**src/rtl/slow_divider_param.sv**
```systemverilog
// Sequential restoring divider producing one quotient bit per clock, signed or unsigned per operation.
// Latency: valid pulses WIDTH+3 cycles after an accepted start, or 2 cycles after start when the divisor is zero.
// No backpressure: start is accepted only in IDLE/DONE and ignored while busy; results hold until the next accepted start.
module slow_divider_param #(
    parameter int WIDTH = 8
) (
    input  logic             clk,
    input  logic             rst,
    input  logic             start,
    input  logic             signed_mode,
    input  logic [WIDTH-1:0] X,
    input  logic [WIDTH-1:0] Y,
    output logic             busy,
    output logic             valid,
    output logic [WIDTH-1:0] quot,
    output logic [WIDTH-1:0] rem,
    output logic             div_by_zero,
    output logic             ovf
);

    typedef enum logic [2:0] {
        S_IDLE = 3'd0,
        S_PREP = 3'd1,
        S_ITER = 3'd2,
        S_FIX  = 3'd3,
        S_DONE = 3'd4
    } state_t;

    // Most negative two's-complement value; dividing it by -1 is the only signed overflow case.
    localparam logic [WIDTH-1:0] MIN_NEG  = {1'b1, {(WIDTH-1){1'b0}}};
    // Counter counts down to zero, so WIDTH iterations start from WIDTH-1.
    localparam logic [WIDTH-1:0] CNT_INIT = WIDTH'(WIDTH - 1);

    state_t           r_state;
    state_t           w_next;
    logic             w_busy;
    logic             w_valid;

    // Operands captured at start
    logic [WIDTH-1:0] r_x;
    logic [WIDTH-1:0] r_y;
    logic             r_signed;

    // Iteration state: r_dvd shifts dividend bits out of the top and quotient bits in at the bottom
    logic [WIDTH-1:0] r_dvd;
    logic [WIDTH-1:0] r_div;
    logic [WIDTH-1:0] r_acc;
    logic [WIDTH-1:0] r_cnt;
    logic             r_sign_q;
    logic             r_sign_r;

    // Held results
    logic [WIDTH-1:0] r_quot;
    logic [WIDTH-1:0] r_rem;
    logic             r_dbz;
    logic             r_ovf;

    logic             w_y_zero;
    logic             w_last;
    logic [WIDTH-1:0] w_x_mag;
    logic [WIDTH-1:0] w_y_mag;
    logic [WIDTH:0]   w_acc_sh;
    logic             w_q_bit;
    logic [WIDTH-1:0] w_acc_sub;
    logic [WIDTH-1:0] w_quot_fix;
    logic [WIDTH-1:0] w_rem_fix;
    logic             w_ovf_fix;

    assign w_y_zero = (r_y == '0);
    assign w_last   = (r_cnt == '0);

    // Operand magnitudes; in unsigned mode the raw bits are already the magnitude.
    assign w_x_mag  = (r_signed && r_x[WIDTH-1]) ? -r_x : r_x;
    assign w_y_mag  = (r_signed && r_y[WIDTH-1]) ? -r_y : r_y;

    // One restoring step: the (WIDTH+1)-bit partial remainder is the old remainder shifted
    // left with the next dividend bit appended. The difference always fits in WIDTH bits
    // when the subtraction is taken, so the narrow subtract is exact.
    assign w_acc_sh  = {r_acc, r_dvd[WIDTH-1]};
    assign w_q_bit   = (w_acc_sh >= {1'b0, r_div});
    assign w_acc_sub = w_acc_sh[WIDTH-1:0] - r_div;

    // Sign fix-up: truncation toward zero, remainder follows the dividend's sign.
    // MIN/-1 needs no special quotient handling: magnitude 2^(WIDTH-1) with positive
    // sign wraps to MIN by itself; only the flag has to be raised.
    assign w_quot_fix = r_sign_q ? -r_dvd : r_dvd;
    assign w_rem_fix  = r_sign_r ? -r_acc : r_acc;
    assign w_ovf_fix  = r_signed && (r_x == MIN_NEG) && (r_y == '1);

    // State register
    always_ff @(posedge clk) begin
        if (rst) begin
            r_state <= S_IDLE;
        end else begin
            r_state <= w_next;
        end
    end

    // Next-state and status decode
    always_comb begin
        w_next  = r_state;
        w_busy  = 1'b0;
        w_valid = 1'b0;
        unique case (r_state)
            S_IDLE: begin
                if (start) begin
                    w_next = S_PREP;
                end
            end
            S_PREP: begin
                w_busy = 1'b1;
                w_next = w_y_zero ? S_DONE : S_ITER;
            end
            S_ITER: begin
                w_busy = 1'b1;
                if (w_last) begin
                    w_next = S_FIX;
                end
            end
            S_FIX: begin
                w_busy = 1'b1;
                w_next = S_DONE;
            end
            S_DONE: begin
                w_valid = 1'b1;
                w_next  = start ? S_PREP : S_IDLE;
            end
            default: begin
                w_next = S_IDLE;
            end
        endcase
    end

    // Datapath: operand capture, iteration and result registers
    always_ff @(posedge clk) begin
        if (rst) begin
            r_x      <= '0;
            r_y      <= '0;
            r_signed <= 1'b0;
            r_dvd    <= '0;
            r_div    <= '0;
            r_acc    <= '0;
            r_cnt    <= '0;
            r_sign_q <= 1'b0;
            r_sign_r <= 1'b0;
            r_quot   <= '0;
            r_rem    <= '0;
            r_dbz    <= 1'b0;
            r_ovf    <= 1'b0;
        end else begin
            unique case (r_state)
                S_IDLE, S_DONE: begin
                    if (start) begin
                        r_x      <= X;
                        r_y      <= Y;
                        r_signed <= signed_mode;
                        r_dbz    <= 1'b0;
                        r_ovf    <= 1'b0;
                    end
                end
                S_PREP: begin
                    if (w_y_zero) begin
                        r_quot <= '1;
                        r_rem  <= r_x;
                        r_dbz  <= 1'b1;
                    end else begin
                        r_dvd    <= w_x_mag;
                        r_div    <= w_y_mag;
                        r_acc    <= '0;
                        r_cnt    <= CNT_INIT;
                        r_sign_q <= r_signed && (r_x[WIDTH-1] ^ r_y[WIDTH-1]);
                        r_sign_r <= r_signed && r_x[WIDTH-1];
                    end
                end
                S_ITER: begin
                    r_acc <= w_q_bit ? w_acc_sub : w_acc_sh[WIDTH-1:0];
                    r_dvd <= {r_dvd[WIDTH-2:0], w_q_bit};
                    r_cnt <= r_cnt - 1'b1;
                end
                S_FIX: begin
                    r_quot <= w_quot_fix;
                    r_rem  <= w_rem_fix;
                    r_ovf  <= w_ovf_fix;
                end
                default: begin
                end
            endcase
        end
    end

    assign busy        = w_busy;
    assign valid       = w_valid;
    assign quot        = r_quot;
    assign rem         = r_rem;
    assign div_by_zero = r_dbz;
    assign ovf         = r_ovf;

endmodule
```
**config.mk**
```make
export PLATFORM = ihp-sg13g2
export DESIGN_NAME = slow_divider_param
export DESIGN_NICKNAME = d
export VERILOG_FILES = /design/src/rtl/slow_divider_param.sv
export SDC_FILE = /design/constraint.sdc
export NUM_CORES = 1
export LEC_CHECK = 0
export BUFFER_PORTS_ARGS = -buffer_cell sg13g2_buf_2
export CAP_MARGIN = 25
export CORE_UTILIZATION = 50
export DETAILED_ROUTE_END_ITERATION = 10
export HOLD_SLACK_MARGIN = 0.12
export PLACE_DENSITY = 0.73
export SYNTH_ARGS = -nofsm -noshare
export SYNTH_HDL_FRONTEND = slang
export SYNTH_SLANG_ARGS = --single-unit
```
**constraint.sdc**
```tcl
create_clock -name clk -period 1.55 [get_ports clk]
set_clock_uncertainty 0.05 [all_clocks]
set_input_delay 0.155 -clock clk [delete_from_list [all_inputs] [get_ports clk]]
set_output_delay 0.155 -clock clk [all_outputs]
set_load 0.1 [all_outputs]
```
**ihp-sg13g2_excerpts/config.mk**
```make
# Excerpt of ihp-sg13g2/config.mk
# A value set with ?= is a default, which the design's own settings replace.
export DONT_USE_CELLS += \
sg13g2_lgcp_1 \
sg13g2_sighold \
sg13g2_slgcp_1 \
sg13g2_dfrbp_2
export CORE_MARGIN ?= 17.5
export PLACE_DENSITY ?= 0.65
export MIN_ROUTING_LAYER    ?= Metal2
export MAX_ROUTING_LAYER    ?= Metal5
```
**ihp-sg13g2_excerpts/tech.lef**
```lef
# Excerpt of ihp-sg13g2/lef/sg13g2_tech.lef
LAYER Metal2
  TYPE ROUTING ;
  DIRECTION VERTICAL ;
  PITCH 0.48 ;
  WIDTH 0.20 ;
END Metal2
LAYER Metal3
  TYPE ROUTING ;
  DIRECTION HORIZONTAL ;
  PITCH 0.42 ;
  WIDTH 0.20 ;
END Metal3
LAYER Metal4
  TYPE ROUTING ;
  DIRECTION VERTICAL ;
  PITCH 0.48 ;
  WIDTH 0.20 ;
END Metal4
LAYER Metal5
  TYPE ROUTING ;
  DIRECTION HORIZONTAL ;
  PITCH 0.42 ;
  WIDTH 0.20 ;
END Metal5
# Excerpt of ihp-sg13g2/lef/sg13g2_stdcell.lef
SITE CoreSite
  CLASS CORE ;
  SIZE 0.48 BY 3.78 ;
END CoreSite
```
**ihp-sg13g2_excerpts/setRC.tcl**
```tcl
# Excerpt of ihp-sg13g2/setRC.tcl
# kohm/um and pF/um, for estimates until the routed wires are extracted.
set_layer_rc -layer Metal2 -resistance 2.53519E-03 -capacitance 1.69121E-04
set_layer_rc -layer Metal3 -resistance 1.54329E-03 -capacitance 1.82832E-04
set_layer_rc -layer Metal4 -resistance 6.31424E-04 -capacitance 1.66454E-04
set_layer_rc -layer Metal5 -resistance 6.84051E-04 -capacitance 8.57431E-05
set_wire_rc -signal -resistance 2.07259E-03 -capacitance 1.73072E-04
set_wire_rc -clock -resistance 2.48603E-03 -capacitance 1.44812E-04
```
**ihp-sg13g2_excerpts/cells.lib**
```liberty
/* Excerpt of the cell library that the flow read, with its values unchanged. Cells: for some kinds
   of gate, the type with the most total area after synthesis of the first run. Some cells of the
   worst setup path after layout of the first run are included. Delay tables are given for some arcs
   of that path, cut to the rows and columns near its slews and loads. Where several tables fit an
   arc's edges, the slowest sets its delay; tables that set no delay on this path are left out. The
   other tables are samples, cut to their first index points. Everything else is left out. */
/* ihp-sg13g2/lib/sg13g2_stdcell_typ_1p20V_25C.lib */
library (sg13g2_stdcell_typ_1p20V_25C) {
  delay_model : table_lookup;
  capacitive_load_unit (1,pf);
  leakage_power_unit : "1pW";
  time_unit : "1ns";
  voltage_unit : "1V";
  nom_temperature : 25;
  nom_voltage : 1.2;
  operating_conditions (sg13g2_stdcell_typ_1p20V_25C) {
    process : 1;
    temperature : 25;
    voltage : 1.2;
  }
  power_lut_template (POWER_7x7ds1) {
    variable_1 : input_transition_time;
    variable_2 : total_output_net_capacitance;
  }
  lu_table_template (TIMING_DELAY_7x7ds1) {
    variable_1 : input_net_transition;
    variable_2 : total_output_net_capacitance;
  }
  power_lut_template (passive_POWER_7x1ds1) {
    variable_1 : input_transition_time;
  }
  cell (sg13g2_a21oi_1) {
    area : 9.072;
    cell_leakage_power : 114.477;
    pin (Y) {
      direction : "output";
      function : "!((A1*A2)+B1)";
    }
    pin (A1) {
      direction : "input";
      capacitance : 0.00301392;
    }
    pin (A2) {
      direction : "input";
      capacitance : 0.00304949;
    }
    pin (B1) {
      direction : "input";
      capacitance : 0.00287829;
    }
  }
  cell (sg13g2_a221oi_1) {
    area : 14.5152;
    pin (Y) {
      direction : "output";
      function : "!((A1*A2)+(B1*B2)+C1)";
      timing () {
        related_pin : "A1";
        timing_sense : negative_unate;
        timing_type : combinational;
        when : "(A2 * B1 * !B2 * !C1)";
        cell_rise (TIMING_DELAY_7x7ds1) {
          index_1 ("0.174, 0.3294, 0.6408");
          index_2 ("0.001, 0.0234");
          values ( \
            "0.154811, 0.360753", \
            "0.183059, 0.401952", \
            "0.219355, 0.471195" \
          );
        }
      }
    }
    pin (A1) {
      direction : "input";
      capacitance : 0.00296655;
    }
    pin (A2) {
      direction : "input";
      capacitance : 0.00300247;
    }
    pin (B1) {
      direction : "input";
      capacitance : 0.00292453;
    }
    pin (B2) {
      direction : "input";
      capacitance : 0.00302059;
    }
    pin (C1) {
      direction : "input";
      capacitance : 0.0028559;
    }
  }
  cell (sg13g2_dfrbpq_1) {
    area : 48.9888;
    cell_leakage_power : 510.516;
    pin (Q) {
      direction : "output";
      function : "IQ";
      timing () {
        related_pin : "CLK";
        timing_sense : non_unate;
        timing_type : rising_edge;
        cell_rise (TIMING_DELAY_7x7ds1) {
          index_1 ("0.0186, 0.0966");
          index_2 ("0.001, 0.0234, 0.039");
          values ( \
            "0.156312, 0.221556, 0.264872", \
            "0.193883, 0.259702, 0.303134" \
          );
        }
      }
    }
    pin (CLK) {
      direction : "input";
      capacitance : 0.00276968;
      internal_power () {
        rise_power (passive_POWER_7x1ds1) {
          index_1 ("0.0186, 0.0966");
          values ( \
            "0.0110468, 0.0106605" \
          );
        }
      }
    }
    pin (D) {
      direction : "input";
      capacitance : 0.00141962;
    }
    pin (RESET_B) {
      direction : "input";
      capacitance : 0.00508666;
    }
    ff (IQ,IQN) {
      clear : "RESET_B'";
      clocked_on : "CLK";
      next_state : "D";
    }
  }
  cell (sg13g2_nand2_1) {
    area : 7.2576;
    cell_leakage_power : 81.2456;
    pin (Y) {
      direction : "output";
      function : "!(A*B)";
      timing () {
        related_pin : "A";
        timing_sense : negative_unate;
        timing_type : combinational;
        cell_fall (TIMING_DELAY_7x7ds1) {
          index_1 ("0.0186, 0.0966");
          index_2 ("0.001, 0.0234");
          values ( \
            "0.0301493, 0.124142", \
            "0.0529312, 0.165599" \
          );
        }
      }
      internal_power () {
        related_pin : "B";
        rise_power (POWER_7x7ds1) {
          index_1 ("0.0186, 0.0966, 0.174");
          index_2 ("0.001, 0.0234");
          values ( \
            "0.00191815, 0.00206323", \
            "0.00176814, 0.00192937", \
            "0.00188254, 0.00186873" \
          );
        }
      }
    }
    pin (A) {
      direction : "input";
      capacitance : 0.00288593;
    }
    pin (B) {
      direction : "input";
      capacitance : 0.00297812;
    }
  }
  cell (sg13g2_nor2_1) {
    area : 7.2576;
    cell_leakage_power : 82.9235;
    pin (Y) {
      direction : "output";
      function : "!(A+B)";
    }
    pin (A) {
      direction : "input";
      capacitance : 0.00304068;
    }
    pin (B) {
      direction : "input";
      capacitance : 0.00291906;
    }
  }
  cell (sg13g2_nor2b_2) {
    area : 12.7008;
    pin (Y) {
      direction : "output";
      function : "!(A+!B_N)";
      timing () {
        related_pin : "B_N";
        timing_sense : positive_unate;
        timing_type : combinational;
        cell_rise (TIMING_DELAY_7x7ds1) {
          index_1 ("0.0186, 0.0966, 0.174");
          index_2 ("0.001, 0.0468, 0.078");
          values ( \
            "0.0785573, 0.213982, 0.30378", \
            "0.116584, 0.252127, 0.34221", \
            "0.14183, 0.278166, 0.368214" \
          );
        }
      }
    }
    pin (A) {
      direction : "input";
      capacitance : 0.00567165;
    }
    pin (B_N) {
      direction : "input";
      capacitance : 0.00268047;
    }
  }
  cell (sg13g2_or3_1) {
    area : 12.7008;
    pin (X) {
      direction : "output";
      function : "(A+B+C)";
      timing () {
        related_pin : "B";
        timing_sense : positive_unate;
        timing_type : combinational;
        cell_rise (TIMING_DELAY_7x7ds1) {
          index_1 ("0.0186, 0.0966, 0.174, 0.3294");
          index_2 ("0.001, 0.0234");
          values ( \
            "0.0619402, 0.128653", \
            "0.100845, 0.168181", \
            "0.126526, 0.195142", \
            "0.163857, 0.234807" \
          );
        }
      }
    }
    pin (A) {
      direction : "input";
      capacitance : 0.00259423;
    }
    pin (B) {
      direction : "input";
      capacitance : 0.00252763;
    }
    pin (C) {
      direction : "input";
      capacitance : 0.00240308;
    }
  }
  cell (sg13g2_xnor2_1) {
    area : 14.5152;
    cell_leakage_power : 194.767;
    pin (Y) {
      direction : "output";
      function : "!(A^B)";
    }
    pin (A) {
      direction : "input";
      capacitance : 0.00562179;
    }
    pin (B) {
      direction : "input";
      capacitance : 0.00508831;
    }
  }
}
```
[The excerpt's cells in the synthesized netlist of the first run]
Instances and area
  dfrbpq_1: count 72, total area 3527.2 sq um
  nand2_1: count 88, total area 638.7 sq um
  a21oi_1: count 58, total area 526.2 sq um
  nor2_1: count 46, total area 333.8 sq um
  xnor2_1: count 22, total area 319.3 sq um
  a221oi_1: count 11, total area 159.7 sq um
  nor2b_2: count 1, total area 12.7 sq um
  or3_1: count 1, total area 12.7 sq um
  other types (28): count 232, total area 2347.3 sq um
  total: count 531, total area 7877.6 sq um

[Slew, load and delay along the final worst setup path of the first run]
Loads are pin plus wire capacitance. Wire resistance can move a delay away from a plain table lookup.
Launch
  path type: flip-flop to flip-flop
  launch clock arrival: 0.3337 ns
Arcs
  dfrbpq_1: timing arc CLK to Q, transitions rise to rise, input wire delay 0.0000 ns, input slew 0.0326 ns, fanout 4, load 0.0220 pF, cell delay 0.2240 ns, output arrival 0.5578 ns
  nor2b_2: timing arc B_N to Y, transitions rise to rise, input wire delay 0.0004 ns, input slew 0.0962 ns, fanout 4, load 0.0237 pF, cell delay 0.1835 ns, output arrival 0.7417 ns
  or3_1: timing arc B to X, transitions rise to rise, input wire delay 0.0003 ns, input slew 0.1163 ns, fanout 5, load 0.0210 pF, cell delay 0.1677 ns, output arrival 0.9097 ns
  nand3_1: timing arc B to Y, transitions rise to fall, input wire delay 0.0002 ns, input slew 0.0946 ns, fanout 3, load 0.0182 pF, cell delay 0.1890 ns, output arrival 1.0990 ns
  a221oi_1: timing arc A1 to Y, transitions fall to rise, input wire delay 0.0002 ns, input slew 0.1775 ns, fanout 1, load 0.0040 pF, cell delay 0.1832 ns, output arrival 1.2824 ns
  a221oi_1: timing arc B1 to Y, transitions rise to fall, input wire delay 0.0000 ns, input slew 0.1205 ns, fanout 1, load 0.0106 pF, cell delay 0.1308 ns, output arrival 1.4132 ns
  mux2_1: timing arc S to X, transitions fall to rise, input wire delay 0.0002 ns, input slew 0.1108 ns, fanout 1, load 0.0043 pF, cell delay 0.1628 ns, output arrival 1.5762 ns
  nand2_1: timing arc A to Y, transitions rise to fall, input wire delay 0.0000 ns, input slew 0.0392 ns, fanout 1, load 0.0064 pF, cell delay 0.0598 ns, output arrival 1.6361 ns
At the end point
  data arrival time: 1.6361 ns
  data required time: 1.7083 ns
  path slack: 0.0722 ns

==> run_results.csv, run 1 <==
group,metric,value,unit
outcome,status,"finished with violations",
outcome,violations,"max-fanout violations",
route,drtAntennaViolNets,0,
route,drt-total-wl,14870,microns
synth,synth-seq-area-share,0.4477,
timing,setup-tns-final,0,ns
final_layout,nets,714,
placed_design,io_buffers,39,
power_and_ir_drop,p_leak,394.6,nW
final_layout,diodes,0,
synth,netlist.area_leader.share,0.4477,
timing,finalCritPeriodShare,0.9535,
synth,ys_ff_latch,72,
synth,yosysUniqueCellTypes,36,
timing,drv_fanout,1,
global_route,antenna_found_initial,0,
route,wl_metal4,354,microns
final_layout,fin_area,9507,sq um
global_route,grt-ovfl-total,0,
timing,layout_min_cycle_time,1.478,ns
synth,synth_area,7878,sq um
cts,cts_buffers,17,
floorplanning,die_w,160.5,microns
synth,ys_top_cells_by_area,"dfrbpq_1 45%, nand2_1 8.1%, a21oi_1 6.7%",
cts,cts.clk_slew.worst_paths,0.03,ns
placed_design,numPlacedInstances,651,
route,drc,0,
flow_run,max_cap_viol_count,0,
cts,clock-sinks,72,
route,first_pass_iters,4,
placed_design,place_congestion,0.5038,
floorplanning,die_area,25770,sq um
final_layout,final_core_util,0.6298,
timing,slew_violations,0,
floorplanning,die_h,160.5,microns
final_layout,syn_to_final_growth,20.68,%
power_and_ir_drop,p_per_area,515.5,nW/um^2
floorplanning,core_area,15100,sq um
timing,tightestPinTransition,0.3448,ns
power_and_ir_drop,fin_total_pwr,4.901,mW
route,wl_metal3,6379,microns
synth,synth_top_cell_by_area,"dfrbpq_1",
route,vias_per_cell,5.669,
floorplanning,ios,40,
setup_path,cp-start-kind,"register",
route,drt-initial-drc-count,206,
setup_path,worstSetupPathType,"reg2reg",
final_layout,layout-drive-gt1-share,0.09857,
setup_path,arrival,1.64,ns
route,wl_per_cell,21.25,microns
setup_path,crit_path_end_kind,"register",
cts,root_buffer,"buf_4",
worst_hold_path,whs_path_depth,2,
global_route,grt_pass1_vias,4041,
final_layout,instances_no_fill,700,
global_route,grt_pass1_wl,24340,microns
global_route,grt_usage,0.07957,
synth,synth_cells,531,
route,route.layer.metal2.wl,8060,microns
timing,slew_headroom,0.8625,
placed_design,dp_hpwl,11620,microns
timing,hold_viol,0,
power_and_ir_drop,irDropWorstVdd,7560,uV
floorplanning,nWellTaps,0,
cts,clock_path_buffers,2,
route,vias,3968,
floorplanning,rows,32,
cts,cts-htree-levels,4,
setup_path,crit_fanout,5,
placed_design,place_area,8713,sq um
worst_hold_path,min_path_type,"reg2reg",
global_route,grt_max_degree,17,
synth,yosysWarnings,1,
timing,setup_viol,0,
floorplanning,initial_core_util,0.5219,
setup_path,reg2reg_depth,7,
cts,cts_tree,"built",
setup_path,cp.required,1.71,ns
timing,fmaxAchievable,676.7,MHz
cts,clkLatencyLatePin,0.33,ns
synth,avgSynthCellArea,14.84,sq um
[per-stage QoR]
step	setup WS, ns	hold WS [ns]
after floorplan	0.09635	0.2108
after global placement	0.1063	0.2360
after detailed placement	0.05190	0.2395
after CTS	0.03992	0.2497
after global routing	-0.01253	0.2677
final	0.07215	0.2471
[worst paths after layout]
kind                            startpoint  endpoint  slack (ns)
worst max-delay path              r_div[0]  r_acc[6]        0.07
worst min register to register      rem[4]    rem[4]        0.25
worst max register to register    r_div[0]  r_acc[6]        0.07
worst min-delay path                rem[4]    rem[4]        0.25
[metal layers]
layer | share of wire | GRT usage | up-vias
Metal3 | 0.43 | 0.1243 | 70
Metal4 | 0.024 | 0.0008786 | 5
Metal2 | 0.54 | 0.2022 | 1772
Metal5 | 0.0053 | 0 | -
Metal1 | - | - | 2121
[power breakdown]
part | internal (mW) | switching, mW
Combinational | 0.309 | 0.523
Clock | 0.793 | 0.522
Sequential | 2.68 | 0.0760
[worst max-delay path, cell delays in order (launching register included)]
cell and delay, ns:
dfrbpq_1 0.22, nor2b_2 0.18, or3_1 0.17, nand3_1 0.19, a221oi_1 0.18, a221oi_1 0.13, mux2_1 0.16, nand2_1 0.06
[logic make-up (layout without fill, tap and decap cells)]
family | Yosys count | in the layout | share of synthesized area
buffers and inverters | 64 | 162 | 0.06818
XOR/XNOR | 37 | 37 | 0.06818
flip-flops | 72 | 72 | 0.4477
multiplexers | 4 | 4 | 0.009213
other | 1 | 72 | 0.0009213
AO/OA/AOI/OAI | 116 | 116 | 0.1471
AND/OR/NAND/NOR | 237 | 237 | 0.2587
[registers in the layout, summed over array words and instances (netlist names)]
| signal | count |
|---|---|
| quot | 8 |
| r_acc | 8 |
| r_cnt | 8 |
| r_div | 8 |
| r_dvd | 8 |
| r_x | 8 |
| r_y | 8 |
| rem | 8 |
| r_state | 3 |
| div_by_zero | 1 |
| ovf | 1 |
| r_sign_q | 1 |
| r_sign_r | 1 |
| r_signed | 1 |
[synth_stat cells (all sizes together)]
cell and instances:
nand2 89, dfrbpq 72, a21oi 59, nor2 47, buf 43, o21ai 28, nor3 24, xnor2 22
inv 21, xor2 15, a22oi 13, nand3 12, nor2b 12, a221oi 11, nand2b 10, and2 8
nand4 7, nor4 7, or2 6, a21o 5, nand3b 5, and4 4, mux2 4, or4 4
and3 1, or3 1, tiehi 1
[final cells by class]
class	count	area, sq um
multi-input cells	394	3817
flip-flops and latches	72	3527
fillers	793	5588
inverters	21	114.3
clock inverters	8	43.55
tie cells	72	522.5
clock buffers	17	391.9
repair buffers	116	1090
[cells in the final DEF (no fill, tap or decap), types with 10 or more instances in the layout]
master and n:
dlygate4sd3_1 19, buf_1 55, a221oi_1 11, inv_1 29
a22oi_1 13, buf_2 42, nand2b_1 10, nor3_1 23
a21oi_1 57, o21ai_1 28, nor2b_1 10, buf_8 16
nor2_1 46, xor2_1 15, dfrbpq_1 72, nand2_1 88
xnor2_1 22, tiehi 72, nand3_1 12
[what timing repair did]
item                                    in CTS  in global routing
hold buffers                                19                  0
resized for setup                            0                  3
endpoints found under the setup margin       0                 23
setup buffers                                0                  5
hold endpoints to repair                    23                  0
(Power assumes the default switching activity.)
==> run 2, diff against run 1 <==
--- a/config.mk
+++ b/config.mk
@@ -7,6 +7,7 @@
 export LEC_CHECK = 0
 export BUFFER_PORTS_ARGS = -buffer_cell sg13g2_buf_2
 export CAP_MARGIN = 25
+export CORE_ASPECT_RATIO = 0.75
 export CORE_UTILIZATION = 50
 export DETAILED_ROUTE_END_ITERATION = 10
 export HOLD_SLACK_MARGIN = 0.12
==> run_results.csv, run 2 (same netlist as run 1, synthesis figures left out) <==
group,metric,value,unit
route,drt-initial-drc-count,325,
floorplanning,die_w,179.9,microns
global_route,grt_pass1_vias,3959,
setup_path,worstSetupPathType,"reg2reg",
placed_design,numPlacedInstances,647,
timing,rsz0062_at_grt,"no",
setup_path,r2r_slack,0.1,ns
setup_path,critPathSlowestCell,"or4_1",
route,drc,0,
route,highest_layer,"Metal4",
final_layout,instances_no_fill,696,
route,drt-total-wl,15000,microns
cts,clock-sinks,72,
power_and_ir_drop,fin_total_pwr,5.788,mW
setup_path,crit_start,"r_y[0]",
setup_path,crit_path_frequent_cell,"buf_2",
timing,hold_viol,0,
final_layout,syn_to_final_growth,24.90,%
setup_path,worstPathCellList,"or4_1 > nor4_2 > buf_2 > a21oi_2 > nor3_2 > buf_2 > a22oi_1 > nand3_1",
timing,finalCritPeriodShare,0.9372,
placed_design,io_buffers,39,
placed_design,place_area,8684,sq um
setup_path,crit_path_end_kind,"register",
setup_path,cp-start-kind,"register",
setup_path,cp.required,1.67,ns
final_layout,final_common_cell,"nand2_1",
power_and_ir_drop,p_per_area,588.3,nW/um^2
timing,setup_viol,0,
flow_run,max_cap_viol_count,0,
outcome,status,"finished with violations",
final_layout,nets,710,
outcome,violations,"max-fanout violations",
placed_design,dp_hpwl,11420,microns
final_layout,layout.cells.most_common_list,"88 x nand2_1, 72 x dfrbpq_1, 72 x tiehi",
floorplanning,die_h,143.7,microns
cts,cts-htree-levels,4,
final_layout,diodes,0,
route,vias_per_cell,5.730,
global_route,antenna_found_initial,0,
timing,slew_headroom,0.8893,
worst_hold_path,min_from,"rem[6]",
global_route,grt_usage,0.08278,
timing,hold_ws,0.2467,ns
floorplanning,core_area,15290,sq um
timing,drv_fanout,1,
floorplanning,rows,28,
setup_path,rr_startpoint,"r_y[0]",
timing,tightestPinTransition,0.2777,ns
worst_hold_path,whs_path_depth,2,
setup_path,arrival,1.58,ns
route,wl_metal3,6734,microns
timing,setup-tns-final,0,ns
setup_path,reg2reg_depth,8,
final_layout,layout-drive-gt1-share,0.1020,
placed_design,place_congestion,0.4822,
cts,root_buffer,"buf_8",
cts,cts_buffers,17,
global_route,grt_pass1_wl,24520,microns
floorplanning,nWellTaps,0,
setup_path,crit_path_max_incr_delay,0.27,ns
route,route.layer.metal2.wl,7744,microns
worst_hold_path,hold_path_end,"rem[6]",
power_and_ir_drop,irDropWorstVdd,5049,uV
floorplanning,die_area,25860,sq um
cts,clkLatencyLatePin,0.29,ns
floorplanning,ios,40,
cts,cts_tree,"built",
global_route,grt-ovfl-total,0,
power_and_ir_drop,p_leak,393.9,nW
cts,cts.clk_slew.worst_paths,0.03,ns
timing,layout_min_cycle_time,1.453,ns
route,drtAntennaViolNets,0,
setup_path,crit_fanout,8,
cts,clock_path_buffers,2,
route,wl_per_cell,21.56,microns
route,wl_metal4,524,microns
route,vias,3988,
timing,slew_violations,0,
floorplanning,initial_core_util,0.5152,
global_route,grt_max_degree,17,
setup_path,worst_r2r_endpoint,"r_acc[7]",
final_layout,fin_area,9839,sq um
worst_hold_path,min_path_type,"reg2reg",
timing,fmaxAchievable,688.4,MHz
route,first_pass_iters,4,
## run 2: critical path: cells and delay by family (launching register included)
kind	cells	cell delay, ns
AOI/OAI and AO/OA	2	0.21
and+or+nand+nor	4	0.59
buffers and inverters	2	0.30
DFF	1	0.17
## run 2: through the flow
step                        util  setup WS (ns)
after floorplan                -        0.09635
after global placement    0.5679         0.1438
after detailed placement  0.5679        0.07135
after CTS                 0.6400        0.06121
after global routing      0.6435       0.002966
final                     0.6435        0.09732
## run 2: metal layers
metal,track usage,vias to the layer above
Metal5,0,-
Metal4,0.0007129,0
Metal3,0.1338,99
Metal2,0.2044,1786
Metal1,-,2103
## run 2: worst max path at each step
stage / endpoint / slack (ns) / depth (start not counted)
4_1_cts: r_acc[2] / 0.06 / 7
6_report: r_acc[7] / 0.1 / 8
3_5_place_dp: r_acc[2] / 0.07 / 7
2_1_floorplan: quot[1] / 0.1 / 9
5_1_grt: r_acc[4] / 0.003 / 7
3_3_place_gp: r_acc[2] / 0.14 / 7
## run 2: final cells by class
type                            instances  area (sq um)
Clock inverter                          8         43.55
Clock buffer                           17         749.3
Fill cell                             804          5452
Timing Repair Buffer                  112          1067
Tie cell                               72         522.5
Multi-Input combinational cell        394          3816
Sequential cell                        72          3527
Inverter                               21         114.3
## run 2: what timing repair did
item                                    4_1_cts  5_1_grt
endpoints found under the setup margin        0       17
resized for setup                             0        5
hold endpoints to repair                     20        0
setup buffers                                 0        5
hold buffers                                 19        0
## run 2: power breakdown
group | total (mW) | switching [mW] | internal [mW]
sequential | 2.76 | 0.0735 | 2.68
clock | 2.20 | 0.641 | 1.56
combinational | 0.833 | 0.524 | 0.309
total | 5.79 | 1.24 | 4.55
==> run 3, diff against run 2 <==
--- a/config.mk
+++ b/config.mk
@@ -8,10 +8,10 @@
 export BUFFER_PORTS_ARGS = -buffer_cell sg13g2_buf_2
 export CAP_MARGIN = 25
 export CORE_ASPECT_RATIO = 0.75
-export CORE_UTILIZATION = 50
+export CORE_UTILIZATION = 51
 export DETAILED_ROUTE_END_ITERATION = 10
 export HOLD_SLACK_MARGIN = 0.12
-export PLACE_DENSITY = 0.73
+export PLACE_DENSITY = 0.74
 export SYNTH_ARGS = -nofsm -noshare
 export SYNTH_HDL_FRONTEND = slang
 export SYNTH_SLANG_ARGS = --single-unit
==> run_results.csv, run 3 (same netlist as run 1, synthesis figures left out) <==
group,metric,value,unit
timing,layout_min_cycle_time,1.466,ns
final_layout,diodes,0,
global_route,grt-ovfl-total,0,
route,first_pass_iters,5,
final_layout,syn_to_final_growth,24.69,%
floorplanning,die_w,178.5,microns
timing,slew_headroom,0.9109,
cts,clock-sinks,72,
route,vias,4086,
cts,clkLatencyLatePin,0.29,ns
final_layout,layout.cells.most_common_list,"88 x nand2_1, 72 x tiehi, 71 x dfrbpq_1",
placed_design,place_area,8678,sq um
final_layout,final_common_cell,"nand2_1",
outcome,violations,"max-fanout violations",
global_route,grt_max_degree,17,
placed_design,place_congestion,0.4957,
timing,fin_ws,0.08416,ns
final_layout,fin_area,9823,sq um
final_layout,final_core_util,0.6488,
timing,fmaxAchievable,682.2,MHz
placed_design,io_buffers,39,
cts,root_buffer,"buf_8",
setup_path,critPathSlowestCell,"or4_1",
flow_run,max_cap_viol_count,0,
cts,cts-htree-levels,4,
floorplanning,core_area,15140,sq um
setup_path,crit_path_max_incr_delay,0.27,ns
cts,cts.clk_slew.worst_paths,0.03,ns
global_route,grt_pass1_vias,4165,
route,drtAntennaViolNets,0,
floorplanning,die_h,142.6,microns
floorplanning,initial_core_util,0.5204,
route,vias_per_cell,5.879,
final_layout,instances_no_fill,695,
timing,setup-tns-final,0,ns
route,drt-initial-drc-count,300,
placed_design,numPlacedInstances,646,
placed_design,dp_worst_setup_slack,0.01506,ns
placed_design,dp_hpwl,12010,microns
worst_hold_path,min_path_type,"in2reg",
global_route,grt_pass1_wl,25270,microns
setup_path,crit_path_end_kind,"register",
timing,slew_violations,0,
power_and_ir_drop,p_leak,390.0,nW
power_and_ir_drop,irDropWorstVdd,7346,uV
power_and_ir_drop,fin_total_pwr,5.815,mW
global_route,grt_usage,0.08605,
timing,tightestPinTransition,0.2235,ns
final_layout,layout-drive-gt1-share,0.1050,
setup_path,crit_fanout,7,
route,drc,0,
cts,clock_path_buffers,2,
timing,setup_viol,0,
outcome,status,"finished with violations",
timing,drv_fanout,1,
power_and_ir_drop,p_per_area,591.9,nW/um^2
setup_path,cp_num_buf_inv,1,
route,wl_per_cell,22.47,microns
setup_path,cp.required,1.64,ns
setup_path,worstSetupPathType,"reg2reg",
setup_path,arrival,1.56,ns
final_layout,nFillCells,776,
floorplanning,ios,40,
setup_path,worstPathCellList,"or4_1 > nor4_2 > a21o_2 > nand2_2 > buf_1 > a221oi_1",
timing,finalCritPeriodShare,0.9457,
final_layout,nets,709,
route,drt-total-wl,15620,microns
floorplanning,rows,28,
timing,hold_viol,0,
cts,cts_tree,"built",
timing,hold_ws,0.1620,ns
cts,cts_buffers,17,
floorplanning,nWellTaps,0,
setup_path,cp-start-kind,"register",
floorplanning,die_area,25460,sq um
setup_path,cpLargestDelayFamily,"simple AND/OR/NAND/NOR gates",
global_route,antenna_found_initial,0,
[run 3: cell types whose count changed in the layout (fill, tap and decap cells not counted)]
| cell | delta |
|---|---|
| a21o_1 | -1 |
| a21o_2 | +1 |
| a21oi_1 | +1 |
| a21oi_2 | -1 |
| buf_1 | -1 |
| buf_2 | +1 |
| dfrbpq_1 | -1 |
| dfrbpq_2 | +1 |
| dlygate4sd3_1 | -1 |
[run 3: final timing paths]
check | endpoint | depth (start not counted) | start | slack (ns)
worst min-delay path | r_div[0] | 3 | rst | 0.16
worst max-delay path | quot[1] | 6 | r_y[2] | 0.08
worst min register to register | rem[6] | 2 | rem[6] | 0.25
worst max register to register | quot[1] | 6 | r_y[2] | 0.08
[run 3: per-layer routing]
metal	vias up	track usage	routed length (microns)
Metal4	0	0.0009045	582
Metal2	1852	0.2113	7910
Metal3	124	0.1399	7124
Metal5	-	0	0
Metal1	2110	-	-
[run 3: repair_timing]
action	in CTS	in global routing
endpoints found under the setup margin	1	33
setup buffers	2	4
pin swaps	1	4
resized for setup	0	6
endpoints found under the hold margin	18	0
hold buffers	18	0
cloned	0	0
[run 3: final cells by class]
| cell class | instances | area, sq um | area share |
|---|---|---|---|
| inverter | 21 | 114.3 | 0.01164 |
| sequential | 72 | 3529 | 0.3593 |
| clock buffer | 17 | 749.3 | 0.07628 |
| timing repair buffer | 111 | 1052 | 0.1071 |
| clock inverter | 8 | 43.55 | 0.004433 |
| multi-input combinational | 394 | 3812 | 0.3881 |
| tie | 72 | 522.5 | 0.05320 |
[run 3: power by group]
| part | internal, mW | total, mW | switching [mW] |
|---|---|---|---|
| Clock | 1.56 | 2.20 | 0.644 |
| Combinational | 0.318 | 0.854 | 0.536 |
| Sequential | 2.68 | 2.76 | 0.0767 |
[run 3: worst min-delay path: cells and delay by family]
family	cells	cell delay [ns]
AOI/OAI and AO/OA	1	0.05
buffers and inverters	2	0.25
